$ cat src/rtl/gray_ts_extender_pkg.sv
// Shared definitions for the Gray timestamp extender: lock-state encoding and
// error-counter sizing.
package gray_ts_extender_pkg;

  typedef enum logic {
    ST_UNLOCKED = 1'b0,
    ST_LOCKED   = 1'b1
  } lock_state_e;

  localparam int ERR_W = 8;
  localparam logic [ERR_W-1:0] ERR_MAX = 8'hFF;

endpackage : gray_ts_extender_pkg

$ cat src/rtl/gray_ts_extender_gray2bin.sv
// Combinational Gray-to-binary decoder: each binary bit is the XOR of all Gray
// bits at and above its position.
module gray2bin #(
  parameter int N = 27
) (
  input  logic [N-1:0] gray,
  output logic [N-1:0] bin
);

  // Prefix-XOR decode from the MSB downwards.
  always_comb begin
    bin = {N{1'b0}};
    for (int i = 0; i < N; i++) begin
      bin[i] = ^(gray >> i);
    end
  end

endmodule : gray2bin

$ cat src/rtl/gray_ts_extender.sv
// Synchronizes a free-running Gray counter, decodes it, judges each sampled
// step, extends it to EXT bits with a wrap counter and offers a one-deep
// capture buffer for triggered timestamps.
module gray_ts_extender
  import gray_ts_extender_pkg::*;
#(
  parameter int N        = 27,
  parameter int EXT      = 64,
  parameter int LOCK_CNT = 4
) (
  input  logic             CLK,
  input  logic             RST,
  input  logic             ENABLE,
  input  logic [N-1:0]     GRAY_IN,
  output logic [EXT-1:0]   TS_OUT,
  output logic             LOCKED,
  output logic [ERR_W-1:0] ERR_CNT,
  input  logic             TRIG,
  output logic [EXT-1:0]   CAP_TS,
  output logic             CAP_LOCKED,
  output logic             CAP_VALID,
  input  logic             CAP_READY,
  output logic             CAP_OVF
);

  localparam int HW = EXT - N;
  localparam logic [3:0]    LOCK_TGT = 4'(LOCK_CNT);
  localparam logic [N-1:0]  ONE_N    = {{(N-1){1'b0}}, 1'b1};
  localparam logic [HW-1:0] ONE_HW   = {{(HW-1){1'b0}}, 1'b1};

  logic [N-1:0]     g_s1_r, g_s2_r;
  logic [N-1:0]     bin_cur_s;
  logic [N-1:0]     lo_r;
  logic [HW-1:0]    hi_r;
  logic             first_r;
  lock_state_e      state_r, state_nxt_s;
  logic [3:0]       good_cnt_r, good_cnt_nxt_s, cnt_inc_s;
  logic [ERR_W-1:0] err_cnt_r, err_cnt_nxt_s;
  logic             locked_r;
  logic [N-1:0]     step_s;
  logic             good_s, wrap_s, load_s;
  logic [EXT-1:0]   cap_ts_r;
  logic             cap_locked_r, cap_valid_r, cap_ovf_r;

  gray2bin #(.N(N)) u_gray2bin (
    .gray (g_s2_r),
    .bin  (bin_cur_s)
  );

  // Step distance modulo 2^N; a hold or a +1 step is good.
  always_comb begin
    step_s = bin_cur_s - lo_r;
    good_s = (step_s == {N{1'b0}}) || (step_s == ONE_N);
    wrap_s = !first_r && (bin_cur_s < lo_r);
    load_s = TRIG && (!cap_valid_r || CAP_READY);
  end

  // Lock FSM next state, good-step counter and saturating error counter.
  always_comb begin
    state_nxt_s    = state_r;
    good_cnt_nxt_s = good_cnt_r;
    err_cnt_nxt_s  = err_cnt_r;
    cnt_inc_s      = good_cnt_r + 4'd1;
    if (!ENABLE) begin
      state_nxt_s    = ST_UNLOCKED;
      good_cnt_nxt_s = 4'd0;
    end else if (first_r) begin
      state_nxt_s    = state_r;
      good_cnt_nxt_s = good_cnt_r;
    end else begin
      case (state_r)
        ST_UNLOCKED: begin
          if (!good_s) begin
            good_cnt_nxt_s = 4'd0;
          end else if (cnt_inc_s == LOCK_TGT) begin
            state_nxt_s    = ST_LOCKED;
            good_cnt_nxt_s = 4'd0;
          end else begin
            good_cnt_nxt_s = cnt_inc_s;
          end
        end
        ST_LOCKED: begin
          if (!good_s) begin
            state_nxt_s    = ST_UNLOCKED;
            good_cnt_nxt_s = 4'd0;
            if (err_cnt_r != ERR_MAX) begin
              err_cnt_nxt_s = err_cnt_r + 8'd1;
            end else begin
              err_cnt_nxt_s = err_cnt_r;
            end
          end else begin
            state_nxt_s = ST_LOCKED;
          end
        end
        default: begin
          state_nxt_s    = ST_UNLOCKED;
          good_cnt_nxt_s = 4'd0;
        end
      endcase
    end
  end

  // Two-flop synchronizer, timestamp extension and first-sample tracking.
  always_ff @(posedge CLK) begin
    if (RST) begin
      g_s1_r  <= {N{1'b0}};
      g_s2_r  <= {N{1'b0}};
      lo_r    <= {N{1'b0}};
      hi_r    <= {HW{1'b0}};
      first_r <= 1'b1;
    end else begin
      g_s1_r  <= GRAY_IN;
      g_s2_r  <= g_s1_r;
      lo_r    <= bin_cur_s;
      first_r <= 1'b0;
      if (wrap_s) begin
        hi_r <= hi_r + ONE_HW;
      end
    end
  end

  // Lock state, counters and the registered LOCKED flag.
  always_ff @(posedge CLK) begin
    if (RST) begin
      state_r    <= ST_UNLOCKED;
      good_cnt_r <= 4'd0;
      err_cnt_r  <= {ERR_W{1'b0}};
      locked_r   <= 1'b0;
    end else begin
      state_r    <= state_nxt_s;
      good_cnt_r <= good_cnt_nxt_s;
      err_cnt_r  <= err_cnt_nxt_s;
      locked_r   <= (state_nxt_s == ST_LOCKED);
    end
  end

  // One-deep capture buffer with a sticky overflow flag for dropped triggers.
  always_ff @(posedge CLK) begin
    if (RST) begin
      cap_ts_r     <= {EXT{1'b0}};
      cap_locked_r <= 1'b0;
      cap_valid_r  <= 1'b0;
      cap_ovf_r    <= 1'b0;
    end else begin
      if (load_s) begin
        cap_ts_r     <= {hi_r, lo_r};
        cap_locked_r <= locked_r;
        cap_valid_r  <= 1'b1;
      end else if (cap_valid_r && CAP_READY) begin
        cap_valid_r <= 1'b0;
      end
      if (TRIG && cap_valid_r && !CAP_READY) begin
        cap_ovf_r <= 1'b1;
      end
    end
  end

  assign TS_OUT     = {hi_r, lo_r};
  assign LOCKED     = locked_r;
  assign ERR_CNT    = err_cnt_r;
  assign CAP_TS     = cap_ts_r;
  assign CAP_LOCKED = cap_locked_r;
  assign CAP_VALID  = cap_valid_r;
  assign CAP_OVF    = cap_ovf_r;

endmodule : gray_ts_extender
$ cat config.mk
export PLATFORM = asap7
export DESIGN_NAME = gray_ts_extender
export DESIGN_NICKNAME = d
export VERILOG_FILES = /design/src/rtl/gray_ts_extender_pkg.sv /design/src/rtl/gray_ts_extender_gray2bin.sv /design/src/rtl/gray_ts_extender.sv
export SDC_FILE = /design/constraint.sdc
export NUM_CORES = 1
export LEC_CHECK = 0
export BUFFER_PORTS_ARGS = -buffer_cell BUFx3_ASAP7_75t_R
export CORE_MARGIN = 1.5
export CORE_UTILIZATION = 45
export CORNER = TC
export CTS_CLUSTER_DIAMETER = 10
export DETAILED_ROUTE_END_ITERATION = 8
export PLACE_DENSITY = 0.77
export SETUP_SLACK_MARGIN = 40.0
export SYNTH_ARGS = -nofsm -noshare
export SYNTH_HDL_FRONTEND = slang
export SYNTH_SLANG_ARGS = --single-unit
$ cat constraint.sdc
# times in ps, capacitances in fF
create_clock -name CLK -period 690 [get_ports CLK]
set_input_delay 0 -clock CLK [delete_from_list [all_inputs] [get_ports CLK]]
set_output_delay 0 -clock CLK [all_outputs]
set_load 2 [all_outputs]
==> results of run 1 <==
logic make-up after synthesis:
logic type | share of synthesized area
DFF | 0.372
xor gates and xnor gates | 0.165
adders and majority gates | 0.0164
buffers and inverters | 0.0690
AOI/OAI and AO/OA | 0.155
and+or+nand+nor | 0.223
Yosys cell counts, types with 6 or more instances:
master / count
AND2x2: 118
AND3x1: 23
AND4x1: 13
AO21x1: 35
AO221x1: 10
AO31x2: 6
AOI21x1: 14
BUFx2: 43
DFFHQNx1: 199
INVx1: 152
MAJx2: 18
NAND2x1: 78
NOR2x1: 49
OA211x2: 74
OA21x2: 25
OAI21x1: 17
OR2x2: 25
OR3x1: 36
OR4x1: 20
OR5x1: 8
XNOR2x1: 19
XNOR2x2: 119
XOR2x2: 20
layout by cell type (no fill, tap or decap), types with 11 or more instances in the layout:
cell	count
AND2x2	115
AND3x1	22
AND4x1	13
AO21x1	30
AOI21x1	14
BUFx10	16
BUFx2	150
BUFx3	237
BUFx6f	11
DFFHQNx1	199
INVx1	151
MAJx2	18
NAND2x1	78
NOR2x1	49
OA211x2	74
OA21x2	25
OAI21x1	17
OR2x2	25
OR3x1	36
OR4x1	20
XNOR2x1	19
XNOR2x2	119
XOR2x2	20
final cells by class:
class | count | area share
Clock buffer | 18 | 0.0194
Multi-Input combinational cell | 762 | 0.448
Sequential cell | 199 | 0.296
Inverter | 152 | 0.0340
Tap cell | 136 | 0.0202
Clock inverter | 14 | 0.0126
Timing Repair Buffer | 398 | 0.170
final timing paths:
path | from | to | slack (ps)
setup / recovery | g_s2_r[20] | ERR_CNT[2] | 21
setup reg to reg | g_s2_r[20] | ERR_CNT[2] | 21
hold reg to reg | g_s1_r[2] | g_s2_r[2] | 45
hold / removal | TRIG | CAP_VALID | 8
what timing repair did:
action | 4_1_cts | 5_1_grt
pin swaps | 17 | 41
setup endpoints to repair | 39 | 47
hold buffers | 150 | 0
gates cloned | 1 | 2
setup buffers | 15 | 38
resized for setup | 3 | 17
endpoints found under the hold margin | 48 | 0
sequential cells by signal, indices dropped and copies added, names as in the netlist:
register	flops
CAP_TS	64
good_cnt_r	4
CAP_LOCKED	1
LOCKED	1
g_s2_r	27
hi_r	37
first_r	1
CAP_VALID	1
lo_r	27
ERR_CNT	8
CAP_OVF	1
g_s1_r	27
tightest hold or removal path, cell delays in order:
cell	delay [ps]
BUFx2	15
BUFx2	17
BUFx3	18
BUFx2	20
OA21x2	23
BUFx2	18
where the power goes:
group | switching [mW] | internal (mW)
clock | 0.148 | 0.132
sequential | 0.0301 | 0.379
combinational | 0.326 | 0.442
total | 0.504 | 0.953
per-stage QoR:
step | hold WS, ps | instances | power (mW)
6_report | 7.86 | 1679 | 1.46
3_3_place_gp | 21.5 | 1441 | 1.10
3_5_place_dp | 21.6 | 1441 | 1.11
5_1_grt | 3.04 | 1679 | 1.50
2_1_floorplan | -10.6 | 1162 | 1.01
4_1_cts | 0.0598 | 1639 | 1.41
per-layer routing:
layer	share of wire	wire length [um]
M4	0.082	261
M2	0.38	1220
M6	0	0
M3	0.50	1590
M7	0	0
M5	0.037	118
==> run metrics, run 1 <==
pre-CTS WS=between 0.9 and 1 ps; Critical Path Most Common Cell=XNOR2x2; Fmax=around 1.5 GHz; diodes inserted=0; Syn Std Cell Area=about 160 um2; worst hold path class=in2reg; Port Buffer Count=about 170; max capacitance violation total=0; GP Congestion=0.557; Avg Cell Area, Syn=~0.13 um2; reg2reg path depth=20; register area share after synthesis=0.372; post-route setup slack=between 20 and 25 ps; grt peak-use layer=M2; gr usage total=0.0817; crit-path cells=XOR2x2, XNOR2x2, XNOR2x2, XNOR2x2, XNOR2x2, XNOR2x2, OR2x2, FAx1, INVx1, OA21x2, OA211x2, AO221x1, OA21x2, XNOR2x2, AND2x2, AND5x1, AO31x2, BUFx6f, OAI21x1, AOI21x1; WP buf/inv=2; top area cells in the synthesized netlist=DFFHQNx1 37%, XNOR2x2 12%, AND2x2 6.6%, OA211x2 5.5%, NAND2x1 4.4%; core box area=about 340 um2; slew margin rel.=0.186; WP data arrival=approximately 740 ps; Worst Max-Slew Pin Slew=roughly 260 ps; skew final=~8 ps; Starting Density=0.458; main flop type after synthesis=DFFHQNx1; leak pwr=about 180 nW; startpoint types=flip-flop; Max clock buf depth=2; status=finished clean; vias after detailed routing=~11,000; DRT Pass-1 Iters=4; Synth Instances=between 1,000 and 1,500; M3 Usage GRT=0.169; RSZ-0062 raised after global routing=true; Max Slew Vio Count=0; utilization after layout=0.575; Setup-failing EPs final=0; synthesized net count=about 1,200; Skew-Pair Late Insertion Delay=89 ps; Final Hold Viols=0; Via density=about 6.5; GR Layer Usage M2=0.179; min cycle time layout=669 ps; first-pass GRT wire length=roughly 5000 um; Crit path depth=20; clock sink count=approximately 200; maximum vdd drop=3.41 mV; hpwl dp=about 2400 um; synthesis warning total=1; Hold Crit Depth=6; die boundary width=roughly 22 um; cell area after layout=approximately 200 um2; fillcell total=1,684; Seq. cell area=58.0 um2; M4 Resource Use GR=0.0259; Netlist cell types=42; Area Overhead vs Synth=25.7%; critical path class=reg2reg; layout cell share with drive strength beyond 1=0.557; die area=between 400 and 500 um2; CP top delay family=XOR/XNOR gates; Worst-path clk slew=between 20 and 25 ps; DP Area=around 170 um2; top cell type's share of synthesized area=0.372; asr flop ratio synth=0; largest net degree at the start of global routing=106; mean routed wirelength per cell=roughly 1.9 um; H-tree Lvls=4; CP Max Fanout=5; TritonCTS buffer count=17; max incr delay on CP=about 57 ps; Yosys top cell by area=DFFHQNx1; Ports=about 170; Remaining DRCs=0; TNS Setup=0 ps; Final nets=approximately 1,600; die height=approximately 22 um; area of the multi-input gates=slightly below 90 um2; post-route ant nets=0; CTS tree=built; starting DRC count in detailed routing=approximately 220; row count=68; clock root cell=BUFx4; GRT Residual Overflow=0; final WL=~3200 um; register bit total from synthesis=between 150 and 200; vias in the first global route=approximately 10,000; Data required, critical path=759 ps; Critical Path Sink Type=flip-flop; slowest CP cell=DFFHQNx1; PwrDens=approximately 7400 mW/mm2; period utilization=0.970
Note: power is estimated with default switching activity, not from simulation.
==> inputs of run 2 (changes only) <==
--- a/config.mk
+++ b/config.mk
@@ -6,6 +6,7 @@
 export NUM_CORES = 1
 export LEC_CHECK = 0
 export BUFFER_PORTS_ARGS = -buffer_cell BUFx3_ASAP7_75t_R
+export CORE_ASPECT_RATIO = 2
 export CORE_MARGIN = 1.5
 export CORE_UTILIZATION = 45
 export CORNER = TC
==> run metrics, run 2 (synthesized netlist as in run 1, its figures left out) <==
Setup-failing EPs final=11; largest net degree at the start of global routing=95; post-route ant nets=0; Crit path depth=20; gr usage total=0.0893; PwrDens=just under 8000 mW/mm2; Worst-path clk slew=between 15 and 20 ps; period utilization=1.01; startpoint types=flip-flop; critical path class=reg2reg; core box area=between 300 and 400 um2; H-tree Lvls=4; Hold Crit Depth=6; skew final=about 23 ps; Skew-Pair Late Insertion Delay=a little over 90 ps; R2R Setup Slk=-6 ps; Final Power=~1.6 mW; commonest cells after routing, fill and taps aside=218 x BUFx3, 199 x DFFHQNx1, 151 x INVx1; Final nets=1,543; worst hold path class=in2reg; post-route setup slack=-5.84 ps; Area Overhead vs Synth=28.2%; die boundary width=16.2 um; DP Area=~180 um2; Critical Path Sink Type=flip-flop; Data required, critical path=749 ps; WP buf/inv=2; failing checks=negative setup slack; vias in the first global route=around 11,000; leak pwr=188 nW; slew margin rel.=0.207; clock sink count=~200; Max Slew Vio Count=0; row count=97; vias after detailed routing=approximately 11,000; GP Congestion=between 0.5 and 0.6; cell area after layout=200 um2; WP data arrival=between 700 and 800 ps; Port Buffer Count=171; WL M4=299 um; Ports=172; utilization after layout=0.582; r2r startpoint=g_s2_r[21]; max reg flops=64; commonest non-fill, non-tap cell in the layout=BUFx3; min cycle time layout=between 600 and 700 ps; worst setup path startpoint=g_s2_r[21]; Critical R2R Capture=ERR_CNT[1]; RSZ-0062 raised after global routing=true; mean routed wirelength per cell=2.08 um; Critical Path Most Common Cell=XNOR2x2; hpwl dp=approximately 2600 um; layout cell share with drive strength beyond 1=0.552; maximum vdd drop=roughly 3 mV; Max clock buf depth=2; pre-CTS WS=-4.13 ps; DRT Pass-1 Iters=4; diodes inserted=0; fillcell total=1,555; CP Max Fanout=4; CP top delay family=XOR/XNOR gates; GRT Residual Overflow=0; crit path to=ERR_CNT[1]; die area=roughly 470 um2; die height=between 20 and 30 um; Fmax=1.44 GHz; crit-path cells=XOR2x2, XNOR2x2, XNOR2x2, XNOR2x2, XNOR2x2, XNOR2x2, OR2x2, FAx1, INVx1, OA21x2, OA21x2, AO22x2, XNOR2x2, AND5x2, AND5x1, AND4x1, AO31x2, BUFx6f, OAI21x1, AOI21x1; Worst Max-Slew Pin Slew=~250 ps; final WL=between 3000 and 4000 um; starting DRC count in detailed routing=~240; Final Hold Viols=0; reg2reg path depth=20; TritonCTS buffer count=17; DRT M2 WL=approximately 1200 um; Remaining DRCs=0; Starting Density=0.454; max incr delay on CP=59 ps; M3 wire length=~2000 um; slowest CP cell=DFFHQNx1; clock root cell=BUFx8; first-pass GRT wire length=~5500 um; CTS tree=built; Via density=6.52; status=finished, violations left; max capacitance violation total=0
-- run 2: cell types whose count changed in the layout (fill, tap and decap cells not counted), moves of 4 or more --
cell	delta
BUFx3	-19
BUFx10	-16
BUFx16f	+16
BUFx2	-8
BUFx6f	+5
INVx6	-4
-- run 2: worst reg2reg max path, delay by kind of cell, from the launching register on --
| kind | cells | stage delay, ps |
|---|---|---|
| DFF | 1 | 59 |
| xor gates and xnor gates | 7 | 243 |
| buffers and inverters | 2 | 44 |
| AOI/OAI and AO/OA | 6 | 143 |
| adders and majority gates | 1 | 31 |
| and+or+nand+nor | 4 | 143 |
-- run 2: final cells by class --
type	count	area (um2)	share of cell area
multi-input combinational	762	87.9	0.439
clock inverter	12	3.54	0.0177
sequential	199	58.0	0.290
clock buffer	20	6.30	0.0315
inverter	152	6.68	0.0334
tap	194	5.66	0.0283
timing repair buffer	378	32.0	0.160
-- run 2: how the worst min path moves through the flow --
stage          slack, ps    endpoint        start
2_1_floorplan        -11     first_r          RST
3_3_place_gp          22  g_s1_r[25]  GRAY_IN[25]
3_5_place_dp          22  g_s1_r[25]  GRAY_IN[25]
4_1_cts              0.2  g_s1_r[19]  GRAY_IN[19]
5_1_grt                5   g_s1_r[6]   GRAY_IN[6]
6_report               5      LOCKED       ENABLE
-- run 2: where the power goes --
| group | internal (mW) | total, mW | switching (mW) |
|---|---|---|---|
| Clock | 0.214 | 0.383 | 0.170 |
| Combinational | 0.430 | 0.763 | 0.332 |
| Sequential | 0.380 | 0.411 | 0.0310 |
| Total | 1.02 | 1.56 | 0.533 |
-- run 2: what timing repair did --
action | in CTS | in global routing
setup endpoints to repair | 41 | 50
hold endpoints to repair | 78 | 19
gates cloned | 2 | 0
hold buffers | 123 | 19
gates resized for setup | 15 | 15
setup buffers | 23 | 11
pin swaps | 33 | 32
-- run 2: routing by layer --
layer,vias to the layer above,part of all wire,GRT usage
M6,0,0,0
M2,6101,0.33,0.158
M1,4471,-,-
M5,0,0.029,0.0263
M4,92,0.084,0.0350
M3,523,0.56,0.211
M7,-,0,0
-- run 2: through the flow --
step	TNS (ps)	cells	hold WS, ps
after floorplan	-31.2	1162	-10.6
after global placement	0	1507	21.5
after detailed placement	-12.7	1507	21.5
after CTS	0	1687	0.185
after global routing	-260	1717	4.92
final	-44.4	1717	4.72
==> inputs of run 3 (changes only) <==
==> constraint.sdc (replaced) <==
# times in ps, capacitances in fF
create_clock -name CLK -period 690 [get_ports CLK]
set_input_delay 69 -clock CLK [delete_from_list [all_inputs] [get_ports CLK]]
set_output_delay 69 -clock CLK [all_outputs]
set_load 2 [all_outputs]
==> run metrics, run 3 (synthesized netlist as in run 1, its figures left out) <==
PwrDens=8030 mW/mm2; WP data arrival=roughly 740 ps; Max clock buf depth=2; startpoint types=flip-flop; r2r startpoint=g_s2_r[5]; clock sink count=between 150 and 200; fillcell total=between 1,500 and 2,000; RSZ-0062 raised after global routing=true; GRT Residual Overflow=0; core box area=roughly 340 um2; Seq. cell area=~58 um2; min-delay src=GRAY_IN[10]; Starting Density=0.454; CTS tree=built; starting DRC count in detailed routing=approximately 200; status=finished clean; crit-path cells=XNOR2x2, XNOR2x2, XNOR2x2, XNOR2x2, XNOR2x2, XNOR2x2, OR2x2, FAx1, INVx1, OA21x2, OA21x2, AO22x2, XNOR2x2, AND5x2, AND5x1, AND4x1, AO31x2, BUFx6f, OAI21x1, AOI21x1; leak pwr=177 nW; Hold WS=between 4 and 5 ps; pre-CTS WS=-3.31 ps; max capacitance violation total=0; Skew-Pair Late Insertion Delay=84 ps; maximum vdd drop=around 3.3 mV; Worst Max-Slew Pin Slew=roughly 270 ps; Port Buffer Count=~170; diodes inserted=0; vias in the first global route=9,890; final WL=3270 um; M3 Usage GRT=0.188; critical path class=reg2reg; Critical Path Sink Type=flip-flop; clock root cell=BUFx8; M4 Resource Use GR=0.0384; Hold Crit Depth=2; CP Max Fanout=6; post-route ant nets=0; period utilization=0.984; Hold Path Sink=g_s1_r[10]; max incr delay on CP=57 ps; commonest cells after routing, fill and taps aside=225 x BUFx3, 199 x DFFHQNx1, 151 x INVx1; Worst-path clk slew=between 15 and 20 ps; DRT Pass-1 Iters=4; Final Hold Viols=0; commonest non-fill, non-tap cell in the layout=BUFx3; post-route setup slack=~11 ps; Remaining DRCs=0; H-tree Lvls=4; gr usage total=0.0833; slowest CP cell=DFFHQNx1; TritonCTS buffer count=17; layout cell share with drive strength beyond 1=0.506; hpwl dp=approximately 2500 um; Fmax=1.47 GHz; largest net degree at the start of global routing=about 110; Max Slew Vio Count=0; die height=29.3 um; area of the multi-input gates=~88 um2; Setup-failing EPs final=0; GR Layer Usage M2=0.151; R2R Setup Slk=between 10 and 15 ps; GP Congestion=0.572; Critical R2R Capture=ERR_CNT[2]; mean routed wirelength per cell=2.07 um; Final nets=1,401; grt peak-use layer=M3; Area Overhead vs Synth=21.7%; vias after detailed routing=10,300; Critical Path Most Common Cell=XNOR2x2; die boundary width=16.2 um; max reg flops=64; Via density=6.52; slew margin rel.=0.163; row count=97; Ports=between 150 and 200; first-pass GRT wire length=slightly above 5000 um; Data required, critical path=between 700 and 800 ps; min cycle time layout=roughly 680 ps; reg2reg path depth=20; die area=between 400 and 500 um2; skew final=8.56 ps; worst hold path class=in2reg
[run 3: cell types whose count changed in the layout (fill, tap and decap cells not counted), moves of 2 or more]
cell          before  now
CKINVDCx9p33       1    4
BUFx4f             3    0
BUFx3            218  225
CKINVDCx10         2    0
CKINVDCx12         0    2
BUFx6f            16   11
BUFx24             2    0
INVx8              2    0
BUFx2            142    0
[run 3: worst max path at each step]
stage | start | endpoint | cells past startpoint
CTS | g_s2_r[21] | ERR_CNT[1] | 20
detailed placement | g_s2_r[24] | ERR_CNT[7] | 19
global route | g_s2_r[21] | ERR_CNT[1] | 20
global placement | g_s2_r[24] | ERR_CNT[7] | 19
floorplan | g_s2_r[26] | ERR_CNT[5] | 20
finish | g_s2_r[5] | ERR_CNT[2] | 20
[run 3: metal layers]
metal	vias up	wire length [um]
M1	4187	-
M2	5511	1070
M3	486	1770
M4	84	326
M5	0	99
M6	0	0
M7	-	0
[run 3: critical path, delay by kind of cell, from the launching register on]
family                     cells  cell delay [ps]
xor gates and xnor gates       7              244
AOI/OAI and AO/OA              6              141
and+or+nand+nor                4              140
DFF                            1               57
buffers and inverters          2               44
adders and majority gates      1               27
[run 3: repair_timing]
item	4_1_cts	5_1_grt
gates cloned	2	0
setup endpoints to repair	44	48
resized for setup	12	7
pin swaps	26	27
setup buffers	14	19
hold buffers	0	0
[run 3: layout make-up]
cell class	instances	share of cell area
well taps	194	0.0298
multi-input cells	762	0.462
flip-flops and latches	199	0.305
repair buffers	236	0.112
inverters	152	0.0351
clock inverters	15	0.0274
clock buffers	17	0.0279
[run 3: report_power, final]
group,switching [mW],internal [mW],total (mW)
clock network,0.183,0.190,0.373
logic,0.324,0.418,0.742
registers,0.0306,0.380,0.411
total,0.537,0.988,1.53
[run 3: metrics by stage]
stage	power [mW]	std cells	util	TNS, ps	instance area [um2]
floorplan	1.01	1162	-	-31.2	156
global placement	1.12	1508	0.511	0	176
detailed placement	1.12	1508	0.511	-8.62	176
CTS	1.51	1556	0.547	0	188
global route	1.57	1575	0.553	-10.3	190
finish	1.53	1575	0.553	0	190
